===== src/rtl/weights_loader.sv =====
// weights_loader: sequencer between the weights ROM and the convolution engine.
// On request it walks ROM addresses 0..KERNEL_SIZE-1, captures every weight
// into a flat kernel register bank, then presents the whole kernel to the
// consumer with a valid/ack handshake.
//
// Optional feature macro: WEIGHTS_LOADER_CHECKSUM_EN
//   When defined, an extra output kernel_checksum carries the unsigned sum of
//   all captured weights. It is cleared on entry to LOAD and is final whenever
//   kernel_valid is high. When undefined, the port and accumulator are absent.
module weights_loader #(
  parameter int PARA_WIDTH  = 8,
  parameter int KERNEL_SIZE = 25,
  parameter int ADDR_WIDTH  = 5
) (
  input  logic                              clk,
  input  logic                              rst_n,
  input  logic                              load_start,
  input  logic                              kernel_ack,
  output logic                              rom_r_en,
  output logic [ADDR_WIDTH-1:0]             rom_raddr,
  input  logic [PARA_WIDTH-1:0]             rom_din,
  output logic [KERNEL_SIZE*PARA_WIDTH-1:0] kernel_data,
  output logic                              kernel_valid,
  output logic                              busy
`ifdef WEIGHTS_LOADER_CHECKSUM_EN
  ,
  output logic [PARA_WIDTH+ADDR_WIDTH-1:0]  kernel_checksum
`endif
);

  localparam logic [ADDR_WIDTH-1:0] LAST_ADDR = ADDR_WIDTH'(KERNEL_SIZE - 1);

  typedef enum logic [1:0] {
    IDLE = 2'd0,
    LOAD = 2'd1,
    HOLD = 2'd2
  } state_t;

  state_t                              r_state;
  state_t                              w_stateNext;
  logic   [ADDR_WIDTH-1:0]             r_counter;
  logic   [KERNEL_SIZE*PARA_WIDTH-1:0] r_kernelData;
  logic                                r_kernelValid;

  logic w_startLoad;
  logic w_capture;
  logic w_lastCapture;
  logic w_release;

  // State register; reset aborts any load or hold in progress.
  always_ff @(posedge clk or negedge rst_n) begin
    if (!rst_n) begin
      r_state <= IDLE;
    end else begin
      r_state <= w_stateNext;
    end
  end

  // Next-state decode plus the strobes that steer the datapath.
  always_comb begin
    w_stateNext   = r_state;
    w_startLoad   = 1'b0;
    w_capture     = 1'b0;
    w_lastCapture = 1'b0;
    w_release     = 1'b0;
    case (r_state)
      IDLE: begin
        if (load_start) begin
          w_startLoad = 1'b1;
          w_stateNext = LOAD;
        end
      end
      LOAD: begin
        w_capture = 1'b1;
        if (r_counter == LAST_ADDR) begin
          w_lastCapture = 1'b1;
          w_stateNext   = HOLD;
        end
      end
      HOLD: begin
        if (kernel_ack) begin
          w_release = 1'b1;
          if (load_start) begin
            w_startLoad = 1'b1;
            w_stateNext = LOAD;
          end else begin
            w_stateNext = IDLE;
          end
        end
      end
      default: begin
        w_stateNext = IDLE;
      end
    endcase
  end

  // Address counter; it only leaves zero while loading and wraps on the last capture.
  always_ff @(posedge clk or negedge rst_n) begin
    if (!rst_n) begin
      r_counter <= '0;
    end else if (w_startLoad || w_lastCapture) begin
      r_counter <= '0;
    end else if (w_capture) begin
      r_counter <= r_counter + 1'b1;
    end
  end

  // Kernel bank: the slot addressed by the counter takes this cycle's ROM data.
  always_ff @(posedge clk or negedge rst_n) begin
    if (!rst_n) begin
      r_kernelData <= '0;
    end else begin
      for (int i = 0; i < KERNEL_SIZE; i++) begin
        if (w_capture && (r_counter == ADDR_WIDTH'(i))) begin
          r_kernelData[i*PARA_WIDTH +: PARA_WIDTH] <= rom_din;
        end
      end
    end
  end

  // Valid rises with the final capture and drops once the consumer acknowledges.
  always_ff @(posedge clk or negedge rst_n) begin
    if (!rst_n) begin
      r_kernelValid <= 1'b0;
    end else if (w_lastCapture) begin
      r_kernelValid <= 1'b1;
    end else if (w_release) begin
      r_kernelValid <= 1'b0;
    end
  end

`ifdef WEIGHTS_LOADER_CHECKSUM_EN
  logic [PARA_WIDTH+ADDR_WIDTH-1:0] r_checksum;

  // Running sum of captured weights, restarted whenever a new load begins.
  always_ff @(posedge clk or negedge rst_n) begin
    if (!rst_n) begin
      r_checksum <= '0;
    end else if (w_startLoad) begin
      r_checksum <= '0;
    end else if (w_capture) begin
      r_checksum <= r_checksum + {{ADDR_WIDTH{1'b0}}, rom_din};
    end
  end

  assign kernel_checksum = r_checksum;
`endif

  assign rom_r_en     = (r_state == LOAD);
  assign busy         = (r_state == LOAD);
  assign rom_raddr    = r_counter;
  assign kernel_data  = r_kernelData;
  assign kernel_valid = r_kernelValid;

endmodule


===== config.mk =====
export PLATFORM = ihp-sg13g2
export DESIGN_NAME = weights_loader
export DESIGN_NICKNAME = d
export VERILOG_FILES = /design/src/rtl/weights_loader.sv
export SDC_FILE = /design/constraint.sdc
export NUM_CORES = 1
export LEC_CHECK = 0
export ABC_CLOCK_PERIOD_IN_PS = 3000
export BUFFER_PORTS_ARGS = -buffer_cell sg13g2_buf_2
export CAP_MARGIN = 20
export CELL_PAD_IN_SITES_DETAIL_PLACEMENT = 1
export CELL_PAD_IN_SITES_GLOBAL_PLACEMENT = 2
export CORE_MARGIN = 20
export CORE_UTILIZATION = 42
export DETAILED_ROUTE_END_ITERATION = 10
export PLACE_DENSITY = 0.93
export SYNTH_ARGS = -nofsm -noshare
export SYNTH_HDL_FRONTEND = slang
export SYNTH_SLANG_ARGS = --single-unit

===== constraint.sdc =====
create_clock -name clk -period 3 [get_ports clk]
set_input_delay 0.6 -clock clk [delete_from_list [all_inputs] [get_ports clk]]
set_output_delay 0.6 -clock clk [all_outputs]
set_load 0.01 [all_outputs]

==> metrics.cfg, run 1 <==
[min_path]
min_path_cells=1
hp-class=reg -> reg
min-delay-start=kernel_data[165]
holdPathEnd=kernel_data[165]

[synth]
synth_cells=538
yosysSeqAreaShare_pct=67.50
synthTopCellsByArea=dfrbpq_1 68%, mux2_1 21%, mux2_2 3.2%
syn_nets=550
netlist_area_sq_um=15100
synth-simple-area-share_pct=3.546
netlist-cell-type-count=29
synth_comb_area_leader=multiplexers
synth.avg_cell_area_sq_um=28.06
ys_ff_latch=208
yosys.area.top_type=dfrbpq_1
synth.area.mux_share_pct=24.33
yosysTopAreaCellShare_pct=67.50
yosysWarnings=1
synth_compound_area_share_pct=0.4447
synth_xor_area_share_pct=0.2885

[floorplan]
tap_cells=0
initial_core_util_pct=43.10
core_area_sq_um=35030
die_area_sq_um=52710
die_x_um=229.6
io_pins=220
die_h_um=229.6
rows=49

[setup_path]
cp-end-kind=flop
cp-start-kind=flop
rr_startpoint=r_state[1]
r2r_slack_ns=1.02
required_ns=3.18
worstPathArrival_ns=2.16
path_class=reg -> reg
critPathMaxFanout=8
rr_worst_depth=7
reg2reg_to=kernel_data[1]

[final_layout]
final_common_cell=buf_2
fin_cells=800
area_growth_pct=21.84
fin_nets=812
drive_gt1_share_pct=35.00
antenna_cells=0
mostFrequentLayoutCells=219 x buf_2, 208 x dfrbpq_1, 176 x mux2_1, 67 x buf_1, 28 x buf_16

[sta]
setup_tns_ns=0
fmax_mhz=505.9
drv_fanout=0
worstMarginPinSlew_ns=0.7358
rsz0062_at_grt=false
post-route-period-util_pct=65.89
slew_violations=0
hold_slack_ns=0.3175
relSlewSlack_pct=70.66
setup_viol=0
finalClockSkew_ns=0.01366
min_period_ns=1.977
hold_viol_final=0

[clock_tree]
root_buffer=buf_8
postCtsSetupBuffers=0
path_clk_slew_ns=0.03
hold_buffers=0
clockBufferDepth=3
numCtsBuffers=31
cts_tree=done
worstSkewPairLatency_ns=0.31
ctsResizeCount=0
cts_sinks=208
h-tree-depth=2

[placement]
routabilityCongestion=0.5852
place_inst=767
hpwlAfterDp_um=27910
io_buffers=219

[global_routing]
grt_pass1_vias=5714
antenna_found_initial=0
grt_remaining_overflow=0
grt_pass1_wl_um=50860
groute.usage.overall_pct=8.788
grt_start_max_net_pins=9

[route]
drt_iter0_drc=250
dr_total_vias=5127
routed_via_density=6.409
drtAntennaViolNets=0
wl_per_cell_um=44.79
wl_um=35840
drc=0
firstDrtPassIters=4

[pwr]
p_total_uw=11200
cellLeakagePower_uw=1.123
vdd_ir_drop_max_v=0.004201
powerDensity_nw_per_um2=608.7

[job]
maxCapViolCount=0

[status]
outcome=completed

sequential cells by signal, summed over array words and instances, names as in the netlist:
name,cells
r_state,2
kernel_data,200
rom_raddr,5
kernel_valid,1
layout make-up:
class	count	area, sq um
fillers	2015	16640
flip-flops and latches	208	10190
multi-input cells	269	4318
repair buffers	286	2473
clock buffers	33	1388
inverters	4	23.59
through the flow:
stage | instance area (sq um) | setup WS, ns | util (%)
after floorplan | 15100 | 1.865 | -
after global placement | 17000 | 1.174 | 48.54
after detailed placement | 17000 | 1.032 | 48.54
after CTS | 18390 | 1.021 | 52.51
after global routing | 18390 | 0.8922 | 52.51
final | 18390 | 1.023 | 52.51
per-layer routing:
layer / wire length [um] / vias up / share of wire, % / global-route usage, %
Metal1: - / 2536 / - / -
Metal2: 18150 / 2553 / 51 / 20.58
Metal3: 17520 / 38 / 49 / 15.10
Metal4: 170 / 0 / 0.47 / 0
Metal5: 0 / - / 0 / 0
worst max path at each step:
stage,start,to,slack [ns],cells after the start
after global routing,r_state[1],kernel_data[3],0.89,7
final,r_state[1],kernel_data[1],1.02,7
after CTS,r_state[1],kernel_data[1],1.02,7
after global placement,r_state[1],kernel_data[2],1.17,7
after detailed placement,r_state[1],kernel_data[1],1.03,7
after floorplan,r_state[1],rom_r_en,1.87,4
report_power, final:
part           internal, uW  switching [uW]  total, uW
Clock                  1470             781       2250
Sequential             5580             562       6140
Combinational          1540            1260       2800
Total                  8590            2600      11200
synth_stat cells:
| library cell | n |
|---|---|
| or2_1 | 3 |
| mux2_2 | 24 |
| dfrbpq_1 | 208 |
| nand3_1 | 5 |
| a21o_1 | 1 |
| inv_1 | 3 |
| nor2b_1 | 3 |
| xor2_1 | 2 |
| nand3b_1 | 4 |
| and2_1 | 2 |
| buf_1 | 29 |
| nand4_1 | 1 |
| mux2_1 | 176 |
| xnor2_1 | 1 |
| nor3_2 | 1 |
| buf_4 | 5 |
| a21oi_1 | 4 |
| o21ai_1 | 2 |
| nor2_1 | 19 |
| buf_2 | 18 |
| inv_2 | 1 |
| nand2b_1 | 4 |
| nand2_1 | 6 |
| or3_1 | 1 |
| nor4_1 | 1 |
| nand2b_2 | 2 |
| nor3_1 | 6 |
| buf_8 | 5 |
| or4_1 | 1 |
critical path, stage by stage (launching register included):
cell and delay, ns:
dfrbpq_1 0.19, nand2b_2 0.16, inv_2 0.07, buf_1 0.13, buf_1 0.15, nand3_1 0.23
nor3_1 0.64, mux2_1 0.29
logic make-up after synthesis:
family,after synthesis
DFF,208
xor gates and xnor gates,3
muxes,200
buffers and inverters,61
and+or+nand+nor,59
AOI/OAI and AO/OA,7
No activity file was read; power rests on OpenSTA's default activity.
==> run 2: changes to the inputs <==
==> config.mk (replaced) <==
export PLATFORM = ihp-sg13g2
export DESIGN_NAME = weights_loader
export DESIGN_NICKNAME = d
export VERILOG_FILES = /design/src/rtl/weights_loader.sv
export SDC_FILE = /design/constraint.sdc
export NUM_CORES = 1
export LEC_CHECK = 0
export ABC_CLOCK_PERIOD_IN_PS = 1700
export BUFFER_PORTS_ARGS = -buffer_cell sg13g2_buf_2
export CAP_MARGIN = 20
export CELL_PAD_IN_SITES_DETAIL_PLACEMENT = 1
export CELL_PAD_IN_SITES_GLOBAL_PLACEMENT = 2
export CORE_MARGIN = 20
export CORE_UTILIZATION = 35
export DETAILED_ROUTE_END_ITERATION = 10
export PLACE_DENSITY = 0.83
export SYNTH_ARGS = -nofsm -noshare
export SYNTH_HDL_FRONTEND = slang
export SYNTH_SLANG_ARGS = --single-unit
==> constraint.sdc (replaced) <==
create_clock -name clk -period 1.7 [get_ports clk]
set_input_delay 0.34 -clock clk [delete_from_list [all_inputs] [get_ports clk]]
set_output_delay 0.34 -clock clk [all_outputs]
set_load 0.01 [all_outputs]
==> run 2 against run 1 <==
Compared with the run above:
- setup slack lost 0.71 ns
- clock power grew 76%
- clock skew shrank 0.0037 ns
- non-clock buffer count grew 26
- combinational power grew 75%
- via count shrank 2.2%
- hold slack lost 0.0060 ns
- first-iteration DRC count shrank 17%
- sequential cell count is the same
- core utilization shrank 8.5 points
- count of clock-buffer cells in the layout is the same
- largest cell class unchanged
==> metrics.cfg, run 2 (synthesized netlist as in run 1, its figures left out) <==
[setup_path]
reg2reg_to=kernel_data[19]  ; was kernel_data[1]
slowest_delay_ns=0.26  ; was 0.64 ns
required_ns=1.88  ; was 3.18 ns
cp-end-kind=flop  ; unchanged
r2r_slack_ns=0.31  ; was 1.02 ns
critPathTopFamily=simple AND/OR/NAND/NOR gates  ; unchanged
rr_startpoint=r_state[1]  ; unchanged
cp-start-kind=flop  ; unchanged
path_class=reg -> reg  ; unchanged
worstPathArrival_ns=1.57  ; was 2.16 ns
path_buf_inv=2  ; was 3
slowest_stage=buf_1  ; was nor3_1
rr_worst_depth=6  ; was 7
critPathMaxFanout=8  ; unchanged
cp_cell_sequence=nand2b_2, inv_2, nand3b_1, nor3_1, buf_1, mux2_1  ; was nand2b_2, inv_2, buf_1, buf_1, nand3_1, nor3_1, mux2_1

[clock_tree]
cts_tree=done  ; unchanged
ctsResizeCount=0  ; unchanged
path_clk_slew_ns=0.03  ; about the same
cts_sinks=208  ; unchanged
numCtsBuffers=31  ; unchanged
worstSkewPairLatency_ns=0.30  ; was 0.31 ns
h-tree-depth=2  ; unchanged
root_buffer=buf_8  ; unchanged
postCtsSetupBuffers=0  ; unchanged
hold_buffers=0  ; unchanged
clockBufferDepth=3  ; unchanged

[sta]
relSlewSlack_pct=83.61  ; was 70.66%
rsz0062_at_grt=false  ; unchanged
hold_slack_ns=0.3115  ; was 0.3175 ns
post-route-period-util_pct=81.68  ; was 65.89%
min_period_ns=1.388  ; was 1.977 ns
slew_violations=0  ; unchanged
setup_tns_ns=0  ; unchanged
finalClockSkew_ns=0.009940  ; was 0.01366 ns
hold_viol_final=0  ; unchanged
fmax_mhz=720.2  ; was 505.9 MHz
worstMarginPinSlew_ns=0.4108  ; was 0.7358 ns
setup_viol=0  ; unchanged
drv_fanout=0  ; unchanged

[global_routing]
grt_pass1_vias=5836  ; was 5,714
grt_remaining_overflow=0  ; unchanged
grt_start_max_net_pins=9  ; unchanged
grt_pass1_wl_um=51470  ; was 50,860 um
groute.usage.overall_pct=7.683  ; was 8.788%
antenna_found_initial=0  ; unchanged

[final_layout]
mostFrequentLayoutCells=227 x buf_2, 208 x dfrbpq_1, 176 x mux2_1, 84 x buf_1, 28 x buf_16  ; was 219 x buf_2, 208 x dfrbpq_1, 176 x mux2_1, 67 x buf_1, 28 x buf_16
multi_input_area_sq_um=4318  ; unchanged
seq_area_sq_um=10190  ; unchanged
fillers=2604  ; was 2,015
final_common_cell=buf_2  ; unchanged
fin_util_pct=43.97  ; was 52.51%
drive_gt1_share_pct=34.99  ; was 35.00%
area_growth_pct=23.29  ; was 21.84%
antenna_cells=0  ; unchanged
fin_nets=838  ; was 812
largest_reg_flops=200  ; unchanged

[placement]
hpwlAfterDp_um=27840  ; was 27,910 um
io_buffers=219  ; unchanged
routabilityCongestion=0.5765  ; was 0.5852

[floorplan]
die_x_um=247.7  ; was 229.6 um
die_h_um=247.7  ; was 229.6 um
rows=54  ; was 49
tap_cells=0  ; unchanged
core_area_sq_um=42330  ; was 35,030 sq um
die_area_sq_um=61350  ; was 52,710 sq um
initial_core_util_pct=35.67  ; was 43.10%
io_pins=220  ; unchanged

[pwr]
switchingPower_uw=4480  ; was 2602 uW
powerDensity_nw_per_um2=1056  ; was 608.7 nW/um^2
cellLeakagePower_uw=1.568  ; was 1.123 uW
seq_power_share_pct=54.8  ; was 54.9%
p_sw_share_pct=22.79  ; was 23.24%
vdd_ir_drop_max_v=0.007974  ; was 0.004201 V
internal-power_uw=15170  ; was 8592 uW
p_comb_share_pct=25.0  ; about the same
pwr-share-clk_pct=20.2  ; was 20.1%

[route]
dr_total_vias=5012  ; was 5,127
wl_um=35950  ; was 35,840 um
drtAntennaViolNets=0  ; unchanged
wl_per_cell_um=43.52  ; was 44.79 um
drc=0  ; unchanged
firstDrtPassIters=4  ; unchanged
drt_iter0_drc=207  ; was 250
routed_via_density=6.068  ; was 6.409

[min_path]
min_path_cells=4  ; was 1
min-delay-start=kernel_ack  ; was kernel_data[165]
holdPathEnd=kernel_valid  ; was kernel_data[165]
hp-class=in -> reg  ; was reg -> reg

[status]
outcome=completed  ; unchanged

[job]
maxCapViolCount=0  ; unchanged

[run 2: changes by cell type in the layout (fill, tap and decap cells not counted)]
cell and delta:
buf_1 +17, buf_2 +8, buf_8 +1
[run 2: tightest hold or removal path, delay by kind of cell]
| kind | cells | cell delay (ns) |
|---|---|---|
| and+or+nand+nor | 2 | 0.08 |
| AOI/OAI and AO/OA | 1 | 0.08 |
| buffers and inverters | 1 | 0.06 |
[run 2: metrics by stage]
step / total power [uW] / cells / setup slack [ns] / cell area, sq um
after floorplan: 13140 / 538 / 0.5815 / 15100
after global placement: 15710 / 792 / 0.2749 / 17220
after detailed placement: 15840 / 793 / 0.2779 / 17220
after CTS: 19840 / 826 / 0.2804 / 18610
after global routing: 20490 / 826 / 0.1488 / 18610
final: 19650 / 826 / 0.3115 / 18610
[run 2: power by group through the flow]
| stage | Clock [uW] | Sequential (uW) | Combinational, uW |
|---|---|---|---|
| 2_1_floorplan | 0 | 11000 | 2160 |
| 3_3_place_gp | 0 | 10800 | 4900 |
| 3_5_place_dp | 0 | 10800 | 5030 |
| 4_1_cts | 4020 | 10800 | 5010 |
| 5_1_grt | 4190 | 11000 | 5330 |
| 6_report | 3970 | 10800 | 4910 |
[run 2: layout make-up]
cell class                 instances  area share, %
sequential                       208          54.75
multi-input combinational        269          23.20
inverter                           4         0.1267
timing repair buffer             312          14.47
clock buffer                      33          7.458
[run 2: worst max-delay path by stage]
| stage | from | end | depth (start not counted) |
|---|---|---|---|
| after global routing | rom_raddr[0] | kernel_data[123] | 5 |
| final | r_state[1] | kernel_data[19] | 6 |
| after floorplan | r_state[1] | kernel_data[136] | 7 |
| after detailed placement | rst_n | kernel_data[81] | 5 |
| after CTS | r_state[1] | kernel_data[22] | 6 |
| after global placement | rom_raddr[0] | kernel_data[126] | 5 |
[run 2: layer usage]
layer / vias to the layer above / GRT usage, % / routed length [um] / share of wire (%)
Metal1: 2600 / - / - / -
Metal2: 2396 / 17.37 / 17910 / 50
Metal3: 16 / 13.69 / 17840 / 50
Metal4: 0 / 0 / 194 / 0.54
Metal5: - / 0 / 0 / 0
==> run 3: changes to the inputs <==
--- a/config.mk
+++ b/config.mk
@@ -5,7 +5,7 @@
 export SDC_FILE = /design/constraint.sdc
 export NUM_CORES = 1
 export LEC_CHECK = 0
-export ABC_CLOCK_PERIOD_IN_PS = 1700
+export ABC_CLOCK_PERIOD_IN_PS = 1100
 export BUFFER_PORTS_ARGS = -buffer_cell sg13g2_buf_2
 export CAP_MARGIN = 20
 export CELL_PAD_IN_SITES_DETAIL_PLACEMENT = 1
==> constraint.sdc (replaced) <==
create_clock -name clk -period 1.1 [get_ports clk]
set_input_delay 0.22 -clock clk [delete_from_list [all_inputs] [get_ports clk]]
set_output_delay 0.22 -clock clk [all_outputs]
set_load 0.01 [all_outputs]
==> run 3 against run 2 <==
Compared with the run above:
- the flow now finishes with violations (setup timing)
- fmax up 19%
- cell count up 9.1%
- first-iteration DRC count down 1.4%
- hold slack worse by 0.13 ns
- clock skew down 0.0011 ns
- total power up 62%
- combinational power up 82%
- global-route usage up 0.075 points
- design area up 7.8%
- count of clock-buffer cells in the layout unchanged
- routed wire length up 2.9%
- largest cell class unchanged
- highest routed layer unchanged
==> metrics.cfg, run 3 (synthesized netlist as in run 1, its figures left out) <==
[status]
outcome=finished with violations  ; was completed
violations=setup timing

[setup_path]
required_ns=1.27  ; was 1.88 ns
worstPathArrival_ns=1.34  ; was 1.57 ns
cp-end-kind=flop  ; unchanged
critPathMaxFanout=8  ; unchanged
critPathTopFamily=simple AND/OR/NAND/NOR gates  ; unchanged
cp-start-kind=flop  ; unchanged
cp_cell_sequence=nand2b_1, nand3b_1, buf_2, nor3_2, buf_8, mux2_1  ; was nand2b_2, inv_2, nand3b_1, nor3_1, buf_1, mux2_1
path_buf_inv=2  ; unchanged
path_class=reg -> reg  ; unchanged
slowest_stage=dfrbpq_2  ; was buf_1
slowest_delay_ns=0.22  ; was 0.26 ns

[final_layout]
largest_reg_flops=200  ; unchanged
post-route-cell-area_sq_um=20070  ; was 18,610 sq um
fin_nets=913  ; was 838
final_common_cell=buf_2  ; unchanged
fin_cells=901  ; was 826
fin_util_pct=47.41  ; was 43.97%
mostFrequentLayoutCells=249 x buf_2, 205 x dfrbpq_1, 176 x mux2_1, 90 x buf_1, 42 x buf_8  ; was 227 x buf_2, 208 x dfrbpq_1, 176 x mux2_1, 84 x buf_1, 28 x buf_16
area_growth_pct=32.92  ; was 23.29%
antenna_cells=0  ; unchanged
drive_gt1_share_pct=42.62  ; was 34.99%

[floorplan]
die_x_um=247.7  ; unchanged
tap_cells=0  ; unchanged
initial_core_util_pct=35.67  ; unchanged
io_pins=220  ; unchanged
core_area_sq_um=42330  ; unchanged
rows=54  ; unchanged
die_h_um=247.7  ; unchanged
die_area_sq_um=61350  ; unchanged

[sta]
hold_viol_final=0  ; unchanged
fmax_mhz=855.7  ; was 720.2 MHz
setup_viol=92  ; was 0
min_period_ns=1.169  ; was 1.388 ns
worstMarginPinSlew_ns=0.2360  ; was 0.4108 ns
drv_fanout=0  ; unchanged
rsz0062_at_grt=true  ; was false
slew_violations=0  ; unchanged
relSlewSlack_pct=90.59  ; was 83.61%
finalClockSkew_ns=0.008860  ; was 0.009940 ns
setup_slack_ns=-0.06858  ; was 0.3115 ns
post-route-period-util_pct=106.2  ; was 81.68%

[route]
drt_iter0_drc=204  ; was 207
routed_via_density=5.925  ; was 6.068
drtAntennaViolNets=0  ; unchanged
wl_per_cell_um=41.05  ; was 43.52 um
wl_um=36980  ; was 35,950 um
firstDrtPassIters=4  ; unchanged
drc=0  ; unchanged
dr_total_vias=5338  ; was 5,012

[placement]
routabilityCongestion=0.5730  ; was 0.5765
post-place-ws_ns=-0.1369  ; was 0.2779 ns
placedInstanceArea_sq_um=18050  ; was 17,220 sq um
place_inst=844  ; was 793
io_buffers=219  ; unchanged
hpwlAfterDp_um=28260  ; was 27,840 um

[clock_tree]
cts_sinks=208  ; unchanged
cts_tree=done  ; unchanged
h-tree-depth=2  ; unchanged
numCtsBuffers=31  ; unchanged
worstSkewPairLatency_ns=0.30  ; about the same
path_clk_slew_ns=0.03  ; about the same
clockBufferDepth=3  ; unchanged
root_buffer=buf_8  ; unchanged

[job]
maxCapViolCount=0  ; unchanged

[global_routing]
grt_start_max_net_pins=9  ; unchanged
antenna_found_initial=0  ; unchanged
grt_pass1_wl_um=52040  ; was 51,470 um
groute.usage.overall_pct=7.758  ; was 7.683%
grt_pass1_vias=6046  ; was 5,836
grt_remaining_overflow=0  ; unchanged

[pwr]
pwr-share-clk_pct=19.3  ; was 20.2%
vdd_ir_drop_max_v=0.01556  ; was 0.007974 V
internal-power_uw=24490  ; was 15,170 uW
p_comb_share_pct=28.1  ; was 25.0%
seq_power_share_pct=52.5  ; was 54.8%
powerDensity_nw_per_um2=1584  ; was 1056 nW/um^2
p_sw_share_pct=22.93  ; was 22.79%
switchingPower_uw=7289  ; was 4480 uW
cellLeakagePower_uw=1.495  ; was 1.568 uW

[min_path]
hp-class=in -> reg  ; unchanged

-- run 3: layout make-up --
| class | instances | area, sq um |
|---|---|---|
| Fill cell | 2547 | 22260 |
| Sequential cell | 208 | 10200 |
| Multi-Input combinational cell | 269 | 4416 |
| Timing Repair Buffer | 387 | 4037 |
| Clock buffer | 33 | 1388 |
| Inverter | 4 | 29.03 |
-- run 3: layer usage --
| metal | track usage, % | wire length (um) | vias up |
|---|---|---|---|
| Metal3 | 13.35 | 17780 | 32 |
| Metal1 | - | - | 2749 |
| Metal4 | 0.1850 | 343 | 0 |
| Metal2 | 17.98 | 18860 | 2557 |
| Metal5 | 0 | 0 | - |
-- run 3: worst paths after layout --
kind	from	end	slack, ns	cells after the start
setup / recovery	rom_raddr[0]	kernel_data[18]	-0.07	6
hold / removal	kernel_ack	kernel_valid	0.19	4
setup reg to reg	rom_raddr[0]	kernel_data[18]	-0.07	6
hold reg to reg	kernel_data[189]	kernel_data[189]	0.31	1
max in group asynchronous	rst_n	kernel_data[6]	0.41	5
min in group asynchronous	rst_n	kernel_data[89]	0.22	2
-- run 3: per-stage QoR --
stage	power, uW	setup TNS (ns)	hold slack [ns]
final	31780	-3.111	0.1860
after global routing	33110	-14.71	0.1689
after CTS	31630	-0.7683	0.1608
after detailed placement	24980	-8.826	0.3088
after global placement	24760	-4.731	0.3076
after floorplan	20310	-0.4447	0.2919
-- run 3: tightest hold or removal path: cells and delay by family --
| family | cells | cell delay [ns] |
|---|---|---|
| AO/OA/AOI/OAI | 1 | 0.08 |
| AND/OR/NAND/NOR | 2 | 0.09 |
| buffers and inverters | 1 | 0.06 |
-- run 3: power by group through the flow --
| stage | Clock [uW] | Combinational, uW | Sequential [uW] |
|---|---|---|---|
| 6_report | 6140 | 8950 | 16700 |
| 5_1_grt | 6470 | 9600 | 17000 |
| 4_1_cts | 6220 | 8670 | 16700 |
| 3_5_place_dp | 0 | 8220 | 16800 |
| 3_3_place_gp | 0 | 8010 | 16700 |
| 2_1_floorplan | 0 | 3340 | 17000 |
-- run 3: timing repair --
action	in CTS	in global routing
pin swaps	5	14
setup buffers	10	15
hold buffers	0	0
setup endpoints to repair	179	197
resized for setup	39	29
